<file path="src/rtl/alu_sequencer.sv">
// alu_sequencer: multi-cycle front-end for the 32-bit combinational ALU.
// Accepts one request at a time, drives the ALU from registered operands,
// gates execution on a condition code evaluated against the NZVC register,
// and holds the captured response until the consumer takes it.
module alu_sequencer #(
  parameter int WIDTH = 32
) (
  input  logic             clk,
  input  logic             rst,
  // request channel
  input  logic             req_valid,
  output logic             req_ready,
  input  logic [3:0]       req_op,
  input  logic [WIDTH-1:0] req_a,
  input  logic [WIDTH-1:0] req_b,
  input  logic [3:0]       req_cond,
  input  logic             req_setflags,
  // ALU interface
  output logic [WIDTH-1:0] alu_reg1,
  output logic [WIDTH-1:0] alu_reg2,
  output logic [3:0]       alu_operation,
  input  logic [WIDTH-1:0] alu_result,
  input  logic             alu_z,
  input  logic             alu_n,
  input  logic             alu_v,
  input  logic             alu_c,
  // response channel
  output logic             rsp_valid,
  input  logic             rsp_ready,
  output logic [WIDTH-1:0] rsp_result,
  output logic             rsp_executed,
  output logic             rsp_illegal,
  // architectural state
  output logic [3:0]       flags,
  output logic             busy
);

  localparam logic [1:0] ST_IDLE = 2'd0;
  localparam logic [1:0] ST_EXEC = 2'd1;
  localparam logic [1:0] ST_RESP = 2'd2;

  logic [1:0]       state_q, state_d;
  logic [WIDTH-1:0] reg1_q, reg1_d;
  logic [WIDTH-1:0] reg2_q, reg2_d;
  logic [3:0]       op_q, op_d;
  logic [3:0]       cond_q, cond_d;
  logic             setflags_q, setflags_d;
  logic [WIDTH-1:0] result_q, result_d;
  logic             executed_q, executed_d;
  logic             illegal_q, illegal_d;
  logic [3:0]       flags_q, flags_d;

  logic legal;
  logic pass;
  logic executed;

  // flags register layout is {N,Z,C,V}
  logic flag_n, flag_z, flag_c, flag_v;
  assign flag_n = flags_q[3];
  assign flag_z = flags_q[2];
  assign flag_c = flags_q[1];
  assign flag_v = flags_q[0];

  // Opcode legality: only the opcodes the ALU actually implements
  always_comb begin
    legal = 1'b0;
    case (op_q)
      4'b0000, 4'b0001, 4'b0010, 4'b0011, 4'b0100,
      4'b1000, 4'b1001, 4'b1110, 4'b1111: legal = 1'b1;
      default:                           legal = 1'b0;
    endcase
  end

  // Condition check against the flags as they stand at the start of EXEC
  always_comb begin
    pass = 1'b0;
    case (cond_q)
      4'b0000: pass = flag_z;
      4'b0001: pass = !flag_z;
      4'b0010: pass = flag_c;
      4'b0011: pass = !flag_c;
      4'b0100: pass = flag_n;
      4'b0101: pass = !flag_n;
      4'b0110: pass = flag_v;
      4'b0111: pass = !flag_v;
      4'b1000: pass = flag_c && !flag_z;
      4'b1001: pass = !flag_c || flag_z;
      4'b1010: pass = (flag_n == flag_v);
      4'b1011: pass = (flag_n != flag_v);
      4'b1100: pass = !flag_z && (flag_n == flag_v);
      4'b1101: pass = flag_z || (flag_n != flag_v);
      4'b1110: pass = 1'b1;
      default: pass = 1'b0;
    endcase
  end

  assign executed = legal && pass;

  // Next-state logic for the IDLE -> EXEC -> RESP sequence
  always_comb begin
    state_d    = state_q;
    reg1_d     = reg1_q;
    reg2_d     = reg2_q;
    op_d       = op_q;
    cond_d     = cond_q;
    setflags_d = setflags_q;
    result_d   = result_q;
    executed_d = executed_q;
    illegal_d  = illegal_q;
    flags_d    = flags_q;
    case (state_q)
      ST_IDLE: begin
        if (req_valid) begin
          reg1_d     = req_a;
          reg2_d     = req_b;
          op_d       = req_op;
          cond_d     = req_cond;
          setflags_d = req_setflags;
          state_d    = ST_EXEC;
        end
      end
      ST_EXEC: begin
        // ALU flags are taken verbatim; only their packing order changes
        result_d   = executed ? alu_result : '0;
        if (executed && setflags_q) begin
          flags_d = {alu_n, alu_z, alu_c, alu_v};
        end
        executed_d = executed;
        illegal_d  = !legal;
        state_d    = ST_RESP;
      end
      ST_RESP: begin
        if (rsp_ready) begin
          state_d = ST_IDLE;
        end
      end
      default: state_d = ST_IDLE;
    endcase
  end

  // State registers; reset wins over any handshake in flight
  always_ff @(posedge clk) begin
    if (rst) begin
      state_q    <= ST_IDLE;
      reg1_q     <= '0;
      reg2_q     <= '0;
      op_q       <= 4'b0000;
      cond_q     <= 4'b0000;
      setflags_q <= 1'b0;
      result_q   <= '0;
      executed_q <= 1'b0;
      illegal_q  <= 1'b0;
      flags_q    <= 4'b0000;
    end else begin
      state_q    <= state_d;
      reg1_q     <= reg1_d;
      reg2_q     <= reg2_d;
      op_q       <= op_d;
      cond_q     <= cond_d;
      setflags_q <= setflags_d;
      result_q   <= result_d;
      executed_q <= executed_d;
      illegal_q  <= illegal_d;
      flags_q    <= flags_d;
    end
  end

  assign req_ready     = (state_q == ST_IDLE);
  assign rsp_valid     = (state_q == ST_RESP);
  assign busy          = (state_q != ST_IDLE);
  assign alu_reg1      = reg1_q;
  assign alu_reg2      = reg2_q;
  assign alu_operation = op_q;
  assign rsp_result    = result_q;
  assign rsp_executed  = executed_q;
  assign rsp_illegal   = illegal_q;
  assign flags         = flags_q;

endmodule

</file>
<file path="config.mk">
export PLATFORM = asap7
export DESIGN_NAME = alu_sequencer
export DESIGN_NICKNAME = d
export VERILOG_FILES = /design/src/rtl/alu_sequencer.sv
export SDC_FILE = /design/constraint.sdc
export NUM_CORES = 1
export LEC_CHECK = 0
export ABC_AREA = 1
export BUFFER_PORTS_ARGS = -buffer_cell BUFx2_ASAP7_75t_R
export CAP_MARGIN = 40
export CORE_UTILIZATION = 37
export CORNER = TC
export DETAILED_ROUTE_END_ITERATION = 12
export GPL_ROUTABILITY_DRIVEN = 0
export GPL_TIMING_DRIVEN = 1
export PLACE_DENSITY = 0.73
export SLEW_MARGIN = 20
export SYNTH_ARGS = -nofsm -noshare
export SYNTH_HDL_FRONTEND = slang
export SYNTH_SLANG_ARGS = --single-unit
export TNS_END_PERCENT = 50
</file>
<file path="constraint.sdc">
# times in ps, capacitances in fF
create_clock -name clk -period 790 [get_ports clk]
set_input_delay 158 -clock clk [delete_from_list [all_inputs] [get_ports clk]]
set_output_delay 158 -clock clk [all_outputs]
set_load 1 [all_outputs]
</file>
==> qor.txt, run 1 <==
Final setup viols - 0
Commonest cells post-synth - OA21x2, INVx1, DFFHQNx1
total CTS buffers - 17
Congestion Overflow GR - 0
leak pwr - 91.87 nW
largest net degree at the start of global routing - 74
die area - 264.3 sq um
clock period minus worst slack - 417.2 ps
Main synth FF type - DFFHQNx1
Antenna diodes - 0
DP Wirelength - 1.227 mm
Ys Warns - 1
Synth top area share - 44.20%
Nets - 913
Initial Util - 37.72%
hold slack - 66.00 ps
cell area after layout - 97.32 sq um
fillers - 1,067
DRC - 0
Resized cells post-CTS - 0
1st-iter DRT viols - 70
count leader, synth - OA21x2
P_int - 0.3410 mW
Clock Path Buffers - 2
Sequential Power Share - 40.7%
Comb power frac - 16.9%
clock power share - 42.4%
synthesized area per cell - 0.1268 sq um
WHS Path Cells - 2
I/O Buffers - 221
crit start category - flop
first-pass GRT wire length - 2.628 mm
Yosys cell types - 24
crit path kind - reg2out
largest area contributor in the netlist - DFFHQNx1
Synth area leaders - DFFHQNx1, OA21x2, AOI21x1, INVx1, NAND2x1
final setup margin - 372.8 ps
Worst EP required - 632 ps
crit-path cells - BUFx3 > AND2x2 > INVx1 > BUFx2
CP endpoint kind - primary output
slowest cell delay on critical path - 57 ps
Rows - 52
Worst slew margin - 48.16%
P_sw - 0.1308 mW
worst-path fanout max - 35
area growth from synthesis to layout - 29.41%
sequential area share after synthesis - 44.20%
H-Tree Depth - 4
skew final - 8.852 ps
placed cell area - 91.11 sq um
vias per cell - 6.057
post-synth net total - 706
outcome - finished clean
crit share post-route - 52.81%
RSZ-0062 raised after global routing - no
XOR/XNOR Fraction of Synth Area - 0.8530%
DIE HEIGHT - 16.26 um
Hold Buf Count CTS - 0
DR pass1 iterations - 4
Sw Ratio - 27.71%
CTS clk-pin slew, worst paths - 15 ps
CTS tree - done
CP arrival - 259 ps
Seq cells post-synth - 114
post-synthesis simple-gate area fraction - 9.190%
Post-Route Utilization - 48.81%
DR vias - 5,554
compound-gate portion of the synthesized area - 32.94%
Die X - 16.26 um
GRT Overall Usage - 7.777%
Clock Sink Count - 114
largest family of logic cells by synthesized area - compound AO/OA/AOI/OAI gates
CTS Root Buffer Type - BUFx4
Hold Crit Class - reg2reg
PwrDens - 4849 nW/um^2
CP bufs+invs - 3
Worst R2R Start - state_q[1]$_SDFFE_PP0P_
pre-CTS WS - 337.5 ps
f_max - 2397 MHz
crit-path leading delay family - buffers and inverters
Final ANT Viol Nets - 0
Max Slew Vio Count - 0
Post-CTS Setup Inserts - 0
Mapped Area - 75.20 sq um
num ports - 222
adder-cell share of the synthesized area - 0%
Routed WL per cell - 1.816 um
reg2reg path depth - 8
CP max-delay cell - DFFHQNx1
Worst Max-Slew Pin Slew - 165.9 ps
fraction of layout cells with a size suffix above 1 - 53.01%
Hold Vio Cnt, Final - 0
Async S/R FF share, synth - 0%
vias in the first global route - 5,385
Total Neg Setup Slack - 0 ps
Crit path depth - 4
maximum vdd drop - 1.531 mV
origin of the worst setup path - state_q[1]$_SDFFE_PP0P_
core area - 199.4 sq um
Hold Crit Start - rsp_result[23]$_SDFFE_PP0P_
maxcap violations - 0
Cells after Synth - 593
routed wire length - 1.665 mm
Clk Latency, worst-skew pair - 86 ps
[state kept, by name, indices dropped and copies added (netlist names)]
signal	cells
rsp_result	32
setflags_q	1
flags	4
state_q	2
alu_operation	4
legal	1
alu_reg1	32
rsp_illegal	1
alu_reg2	32
rsp_executed	1
cond_q	4
[cells by family (layout without fill, tap and decap cells)]
group                     after synthesis  after routing
AOI/OAI and AO/OA                     239            239
and+or+nand+nor                        70             70
DFF                                   114            114
buffers and inverters                 166            386
xor gates and xnor gates                4              4
[routing by layer]
layer  wire length (um)  vias to the layer above  global-route usage [%]  share of wire [%]
M4                  272                      104                   6.116                 16
M1                    -                     2289                       -                  -
M6                    0                        0                       0                  0
M5                   86                        2                   2.873                5.2
M7                    0                        -                       0                  0
M2                  644                     2790                   17.38                 39
M3                  662                      369                   12.46                 40
[worst min-delay path, delay by kind of cell, from the launching register on]
family | cells | cell delay, ps
AOI/OAI and AO/OA | 2 | 28
DFF | 1 | 51
[power by group through the flow]
| stage | clock network (mW) | registers (mW) | logic [mW] |
|---|---|---|---|
| global placement | 0 | 0.197 | 0.0793 |
| finish | 0.200 | 0.192 | 0.0798 |
| CTS | 0.203 | 0.192 | 0.0799 |
| global route | 0.209 | 0.192 | 0.0843 |
| floorplan | 0 | 0.196 | 0.0577 |
| detailed placement | 0 | 0.197 | 0.0795 |
[through the flow]
stage | total power [mW] | std cells
2_1_floorplan | 0.2534 | 593
3_3_place_gp | 0.2766 | 882
3_5_place_dp | 0.2769 | 884
4_1_cts | 0.4747 | 916
5_1_grt | 0.4856 | 917
6_report | 0.4719 | 917
[path summary, 6_finish.rpt]
check / slack, ps / endpoint
min: 66 / rsp_result[23]$_SDFFE_PP0P_
max: 373 / busy
min reg2reg: 66 / rsp_result[23]$_SDFFE_PP0P_
max reg2reg: 391 / legal$_DFF_P_
[cells in the final DEF, fill, tap and decap left out, drive strengths merged]
cell,count
AND2,4
AND3,4
AO21,33
AOI21,46
BUF,249
CKINVDC,3
DFFHQN,114
INV,134
NAND2,41
NAND3,5
NOR2,14
NOR3,1
OA21,147
OA211,1
OAI21,12
OR3,1
XNOR2,2
XOR2,2
[cell type report]
cell class / count / area, sq um / area share (%)
Clock buffer: 18 / 3.805 / 3.910
Clock inverter: 14 / 2.085 / 2.142
Inverter: 123 / 5.497 / 5.648
Multi-Input combinational cell: 313 / 32.32 / 33.21
Sequential cell: 114 / 33.24 / 34.16
Tap cell: 104 / 3.033 / 3.116
Timing Repair Buffer: 231 / 17.34 / 17.81
(Power assumes the default switching activity.)
==> inputs of run 2 (changes only) <==
Clock period 790 ps to 420 ps, I/O delays scaled along.
==> qor.txt, run 2 (synthesis gave the netlist of run 1 again) <==
worst r2r dst - rsp_result[22]$_SDFFE_PP0P_
P_sw - 0.2182 mW
outcome - finished clean
Clk Latency, worst-skew pair - 83 ps
reg2reg path depth - 9
Final ANT Viol Nets - 0
Antenna diodes - 0
f_max - 2790 MHz
CP endpoint kind - primary output
hold slack - 20.19 ps
Non-Filler Instances - 917
commonest non-fill, non-tap cells in the layout - BUFx2, OA21x2, INVx1, DFFHQNx1, AOI21x1
die area - 264.3 sq um
DRC - 0
Congestion Overflow GR - 0
fillers - 1,058
Sw Ratio - 23.73%
most common cell after layout, fill and taps aside - BUFx2
Worst EP required - 336 ps
Sequential Power Share - 39.3%
DIE HEIGHT - 16.26 um
Worst Setup EP - rsp_valid
Post-CTS Setup Inserts - 0
fraction of layout cells with a size suffix above 1 - 53.01%
Worst R2R Start - cond_q[2]$_SDFFE_PP0P_
total CTS buffers - 17
Hold Vio Cnt, Final - 0
Final Power - 0.9193 mW
largest net degree at the start of global routing - 74
Comb power frac - 16.3%
Resized cells post-CTS - 0
origin of the worst setup path - state_q[1]$_SDFFE_PP0P_
final setup margin - 61.57 ps
slowest cell delay on critical path - 79 ps
pre-CTS WS - 96.20 ps
Max Slew Vio Count - 0
1st-iter DRT viols - 103
DR vias - 5,546
I/O Buffers - 221
Reg2Reg Setup Slack - 86 ps
multi-input logic area - 32.32 sq um
Post-Route Utilization - 48.67%
Total Neg Setup Slack - 0 ps
crit-path cells - BUFx3 > NOR2x1 > BUFx2
cell area after layout - 97.04 sq um
crit share post-route - 85.34%
Initial Util - 37.72%
Inst Count DP - 886
Rows - 52
Clock Path Buffers - 2
maximum vdd drop - 3.163 mV
H-Tree Depth - 4
Hold Buf Count CTS - 0
crit start category - flop
CTS tree - done
clock power share - 44.4%
Clock Sink Count - 114
Die X - 16.26 um
first-pass GRT wire length - 2.623 mm
Worst slew margin - 41.42%
worst-path fanout max - 29
maxcap violations - 0
GRT Overall Usage - 7.748%
storage element area - 33.24 sq um
vias in the first global route - 5,433
CTS Root Buffer Type - BUFx4
skew final - 5.613 ps
Routed WL per cell - 1.823 um
num ports - 222
Final setup viols - 0
clock period minus worst slack - 358.4 ps
area growth from synthesis to layout - 29.04%
leak pwr - 92.23 nW
Worst Max-Slew Pin Slew - 187.5 ps
Hold Crit Class - in2reg
CP arrival - 274 ps
CP max-delay cell - DFFHQNx1
P_int - 0.7011 mW
Nets - 914
CTS clk-pin slew, worst paths - 14 ps
routed wire length - 1.672 mm
RSZ-0062 raised after global routing - no
WHS Path Cells - 2
core area - 199.4 sq um
DR pass1 iterations - 2
DP Wirelength - 1.238 mm
placed cell area - 91.29 sq um
PwrDens - 9473 nW/um^2
crit path kind - reg2out
vias per cell - 6.048
## run 2: cell types whose count changed in the layout (fill, tap and decap cells not counted)
cell / previous run / this run
INVx6: 4 / 0
BUFx2: 221 / 223
BUFx3: 7 / 9
BUFx24: 1 / 2
CKINVDCx6p67: 1 / 0
BUFx16f: 1 / 0
BUFx4f: 0 / 2
BUFx10: 16 / 20
INVx5: 4 / 1
CKINVDCx5p33: 2 / 0
## run 2: worst max-delay path: cells and delay by family (launching register included)
kind | cells | cell delay (ps)
and+or+nand+nor | 1 | 30
DFF | 1 | 79
buffers and inverters | 2 | 81
## run 2: worst min path at each step
| stage | startpoint | endpoint | slack [ps] |
|---|---|---|---|
| 2_1_floorplan | rsp_result[3]$_SDFFE_PP0P_ | rsp_result[3]$_SDFFE_PP0P_ | 65 |
| 3_3_place_gp | rsp_result[0]$_SDFFE_PP0P_ | rsp_result[0]$_SDFFE_PP0P_ | 66 |
| 3_5_place_dp | rsp_result[15]$_SDFFE_PP0P_ | rsp_result[15]$_SDFFE_PP0P_ | 66 |
| 4_1_cts | req_valid | state_q[0]$_SDFFE_PP0P_ | 17 |
| 5_1_grt | req_valid | state_q[0]$_SDFFE_PP0P_ | 15 |
| 6_report | req_valid | state_q[0]$_SDFFE_PP0P_ | 20 |
## run 2: final cells by class
class                   count  area share, %
inverters                 123          5.664
multi-input cells         313          33.31
clock buffers              27          5.604
flip-flops and latches    114          34.25
clock inverters             4         0.3305
repair buffers            232          17.71
well taps                 104          3.125
## run 2: layer usage
layer  track usage, %  routed length (um)  vias to the layer above
M7                  0                   0                        -
M6                  0                   0                        0
M5              2.781                  84                        0
M4              6.220                 264                      106
M3              12.71                 669                      358
M2              16.93                 653                     2792
M1                  -                   -                     2290
## run 2: power by group through the flow
stage,clock network (mW),logic (mW),registers (mW)
final,0.408,0.150,0.361
after global routing,0.424,0.158,0.362
after CTS,0.413,0.151,0.362
after detailed placement,0,0.151,0.371
after global placement,0,0.151,0.370
after floorplan,0,0.108,0.368
==> inputs of run 3 (changes only) <==
Settings changed: CTS_BUF_LIST from default to BUFx8_ASAP7_75t_R.
==> qor.txt, run 3 (synthesis gave the netlist of run 1 again) <==
outcome - finished clean
crit path kind - reg2out
Worst Max-Slew Pin Slew - 154.5 ps
Hold Crit Class - in2reg
PwrDens - 8414 nW/um^2
crit-path leading delay family - buffers and inverters
total CTS buffers - 17
vias per cell - 6.012
crit share post-route - 80.31%
Crit path depth - 3
Clk Latency, worst-skew pair - 61 ps
Rows - 52
Nets - 914
Clock Path Buffers - 2
Reg2Reg Setup Slack - 84 ps
Comb power frac - 18.6%
CP max-delay cell - DFFHQNx1
Clock Sink Count - 114
CTS clk-pin slew, worst paths - 14 ps
num ports - 222
DP Wirelength - 1.238 mm
P_int - 0.5918 mW
WL M2 - 655 um
Post-Route Utilization - 47.86%
Sequential Power Share - 45.0%
f_max - 2965 MHz
CP arrival - 253 ps
leak pwr - 89.12 nW
Hold Vio Cnt, Final - 0
vias in the first global route - 5,429
max layer used - M5
DR vias - 5,513
M4 wire length - 261 um
crit-path cells - BUFx3 > NOR2x1 > BUFx2
DR pass1 iterations - 3
Final ANT Viol Nets - 0
area growth from synthesis to layout - 26.89%
multi-input logic area - 32.32 sq um
storage element area - 33.24 sq um
maxcap violations - 0
Hold Buf Count CTS - 0
die area - 264.3 sq um
maximum vdd drop - 2.989 mV
I/O Buffers - 221
GRT Overall Usage - 7.731%
Worst EP required - 336 ps
P_sw - 0.2110 mW
RSZ-0062 raised after global routing - no
reg2reg path depth - 10
clock power share - 36.4%
DIE HEIGHT - 16.26 um
H-Tree Depth - 4
Initial Util - 37.72%
Final setup viols - 0
DRC - 0
fillers - 1,066
Die X - 16.26 um
commonest non-fill, non-tap cells in the layout - BUFx2, OA21x2, INVx1, DFFHQNx1, AOI21x1
clock period minus worst slack - 337.3 ps
routed wire length - 1.671 mm
core area - 199.4 sq um
Total Neg Setup Slack - 0 ps
Routed WL per cell - 1.822 um
Resized cells post-CTS - 0
largest net degree at the start of global routing - 74
Max Slew Vio Count - 0
crit start category - flop
most common cell after layout, fill and taps aside - BUFx2
fraction of layout cells with a size suffix above 1 - 52.77%
M3 routed WL - 672 um
CTS Root Buffer Type - BUFx8
skew final - 3.611 ps
CP bufs+invs - 2
Sw Ratio - 26.27%
CTS tree - done
Antenna diodes - 0
Congestion Overflow GR - 0
slowest cell delay on critical path - 79 ps
CP endpoint kind - primary output
Worst slew margin - 51.73%
worst-path fanout max - 29
Post-CTS Setup Inserts - 0
first-pass GRT wire length - 2.625 mm
1st-iter DRT viols - 87
WHS Path Cells - 2
-- run 3: cell types whose count changed in the layout (fill, tap and decap cells not counted), sizes merged --
cell / change
INV: +8
BUF: -8
-- run 3: final timing paths --
kind	startpoint	end
hold reg to reg	rsp_result[4]$_SDFFE_PP0P_	rsp_result[4]$_SDFFE_PP0P_
setup reg to reg	cond_q[2]$_SDFFE_PP0P_	rsp_result[22]$_SDFFE_PP0P_
hold / removal	req_valid	state_q[0]$_SDFFE_PP0P_
setup / recovery	state_q[1]$_SDFFE_PP0P_	rsp_valid
-- run 3: stage by stage --
step	cells	power (mW)	worst slack (ps)	hold slack [ps]	instance area, sq um
2_1_floorplan	593	0.4765	141.0	64.58	75.20
3_3_place_gp	886	0.5212	98.20	65.89	91.29
3_5_place_dp	886	0.5215	96.20	66.48	91.29
4_1_cts	917	0.8101	76.84	38.98	95.43
5_1_grt	917	0.8281	67.90	37.53	95.43
6_report	917	0.8029	82.70	41.57	95.43
-- run 3: power groups by stage --
stage,clock network (mW),logic [mW],registers (mW)
2_1_floorplan,0,0.108,0.368
3_3_place_gp,0,0.151,0.370
3_5_place_dp,0,0.151,0.371
4_1_cts,0.297,0.151,0.361
5_1_grt,0.308,0.158,0.362
6_report,0.292,0.150,0.361
-- run 3: metal layers --
layer,GRT usage (%),vias to the layer above
M7,0,-
M6,0,0
M2,16.97,2771
M3,12.71,347
M4,6.176,105
M1,-,2290
M5,2.688,0
-- run 3: cell type report --
cell class | count | share of cell area, %
sequential | 114 | 34.84
clock buffer | 19 | 3.484
clock inverter | 12 | 0.8556
multi-input combinational | 313 | 33.87
timing repair buffer | 232 | 18.01
tap | 104 | 3.178
inverter | 123 | 5.760
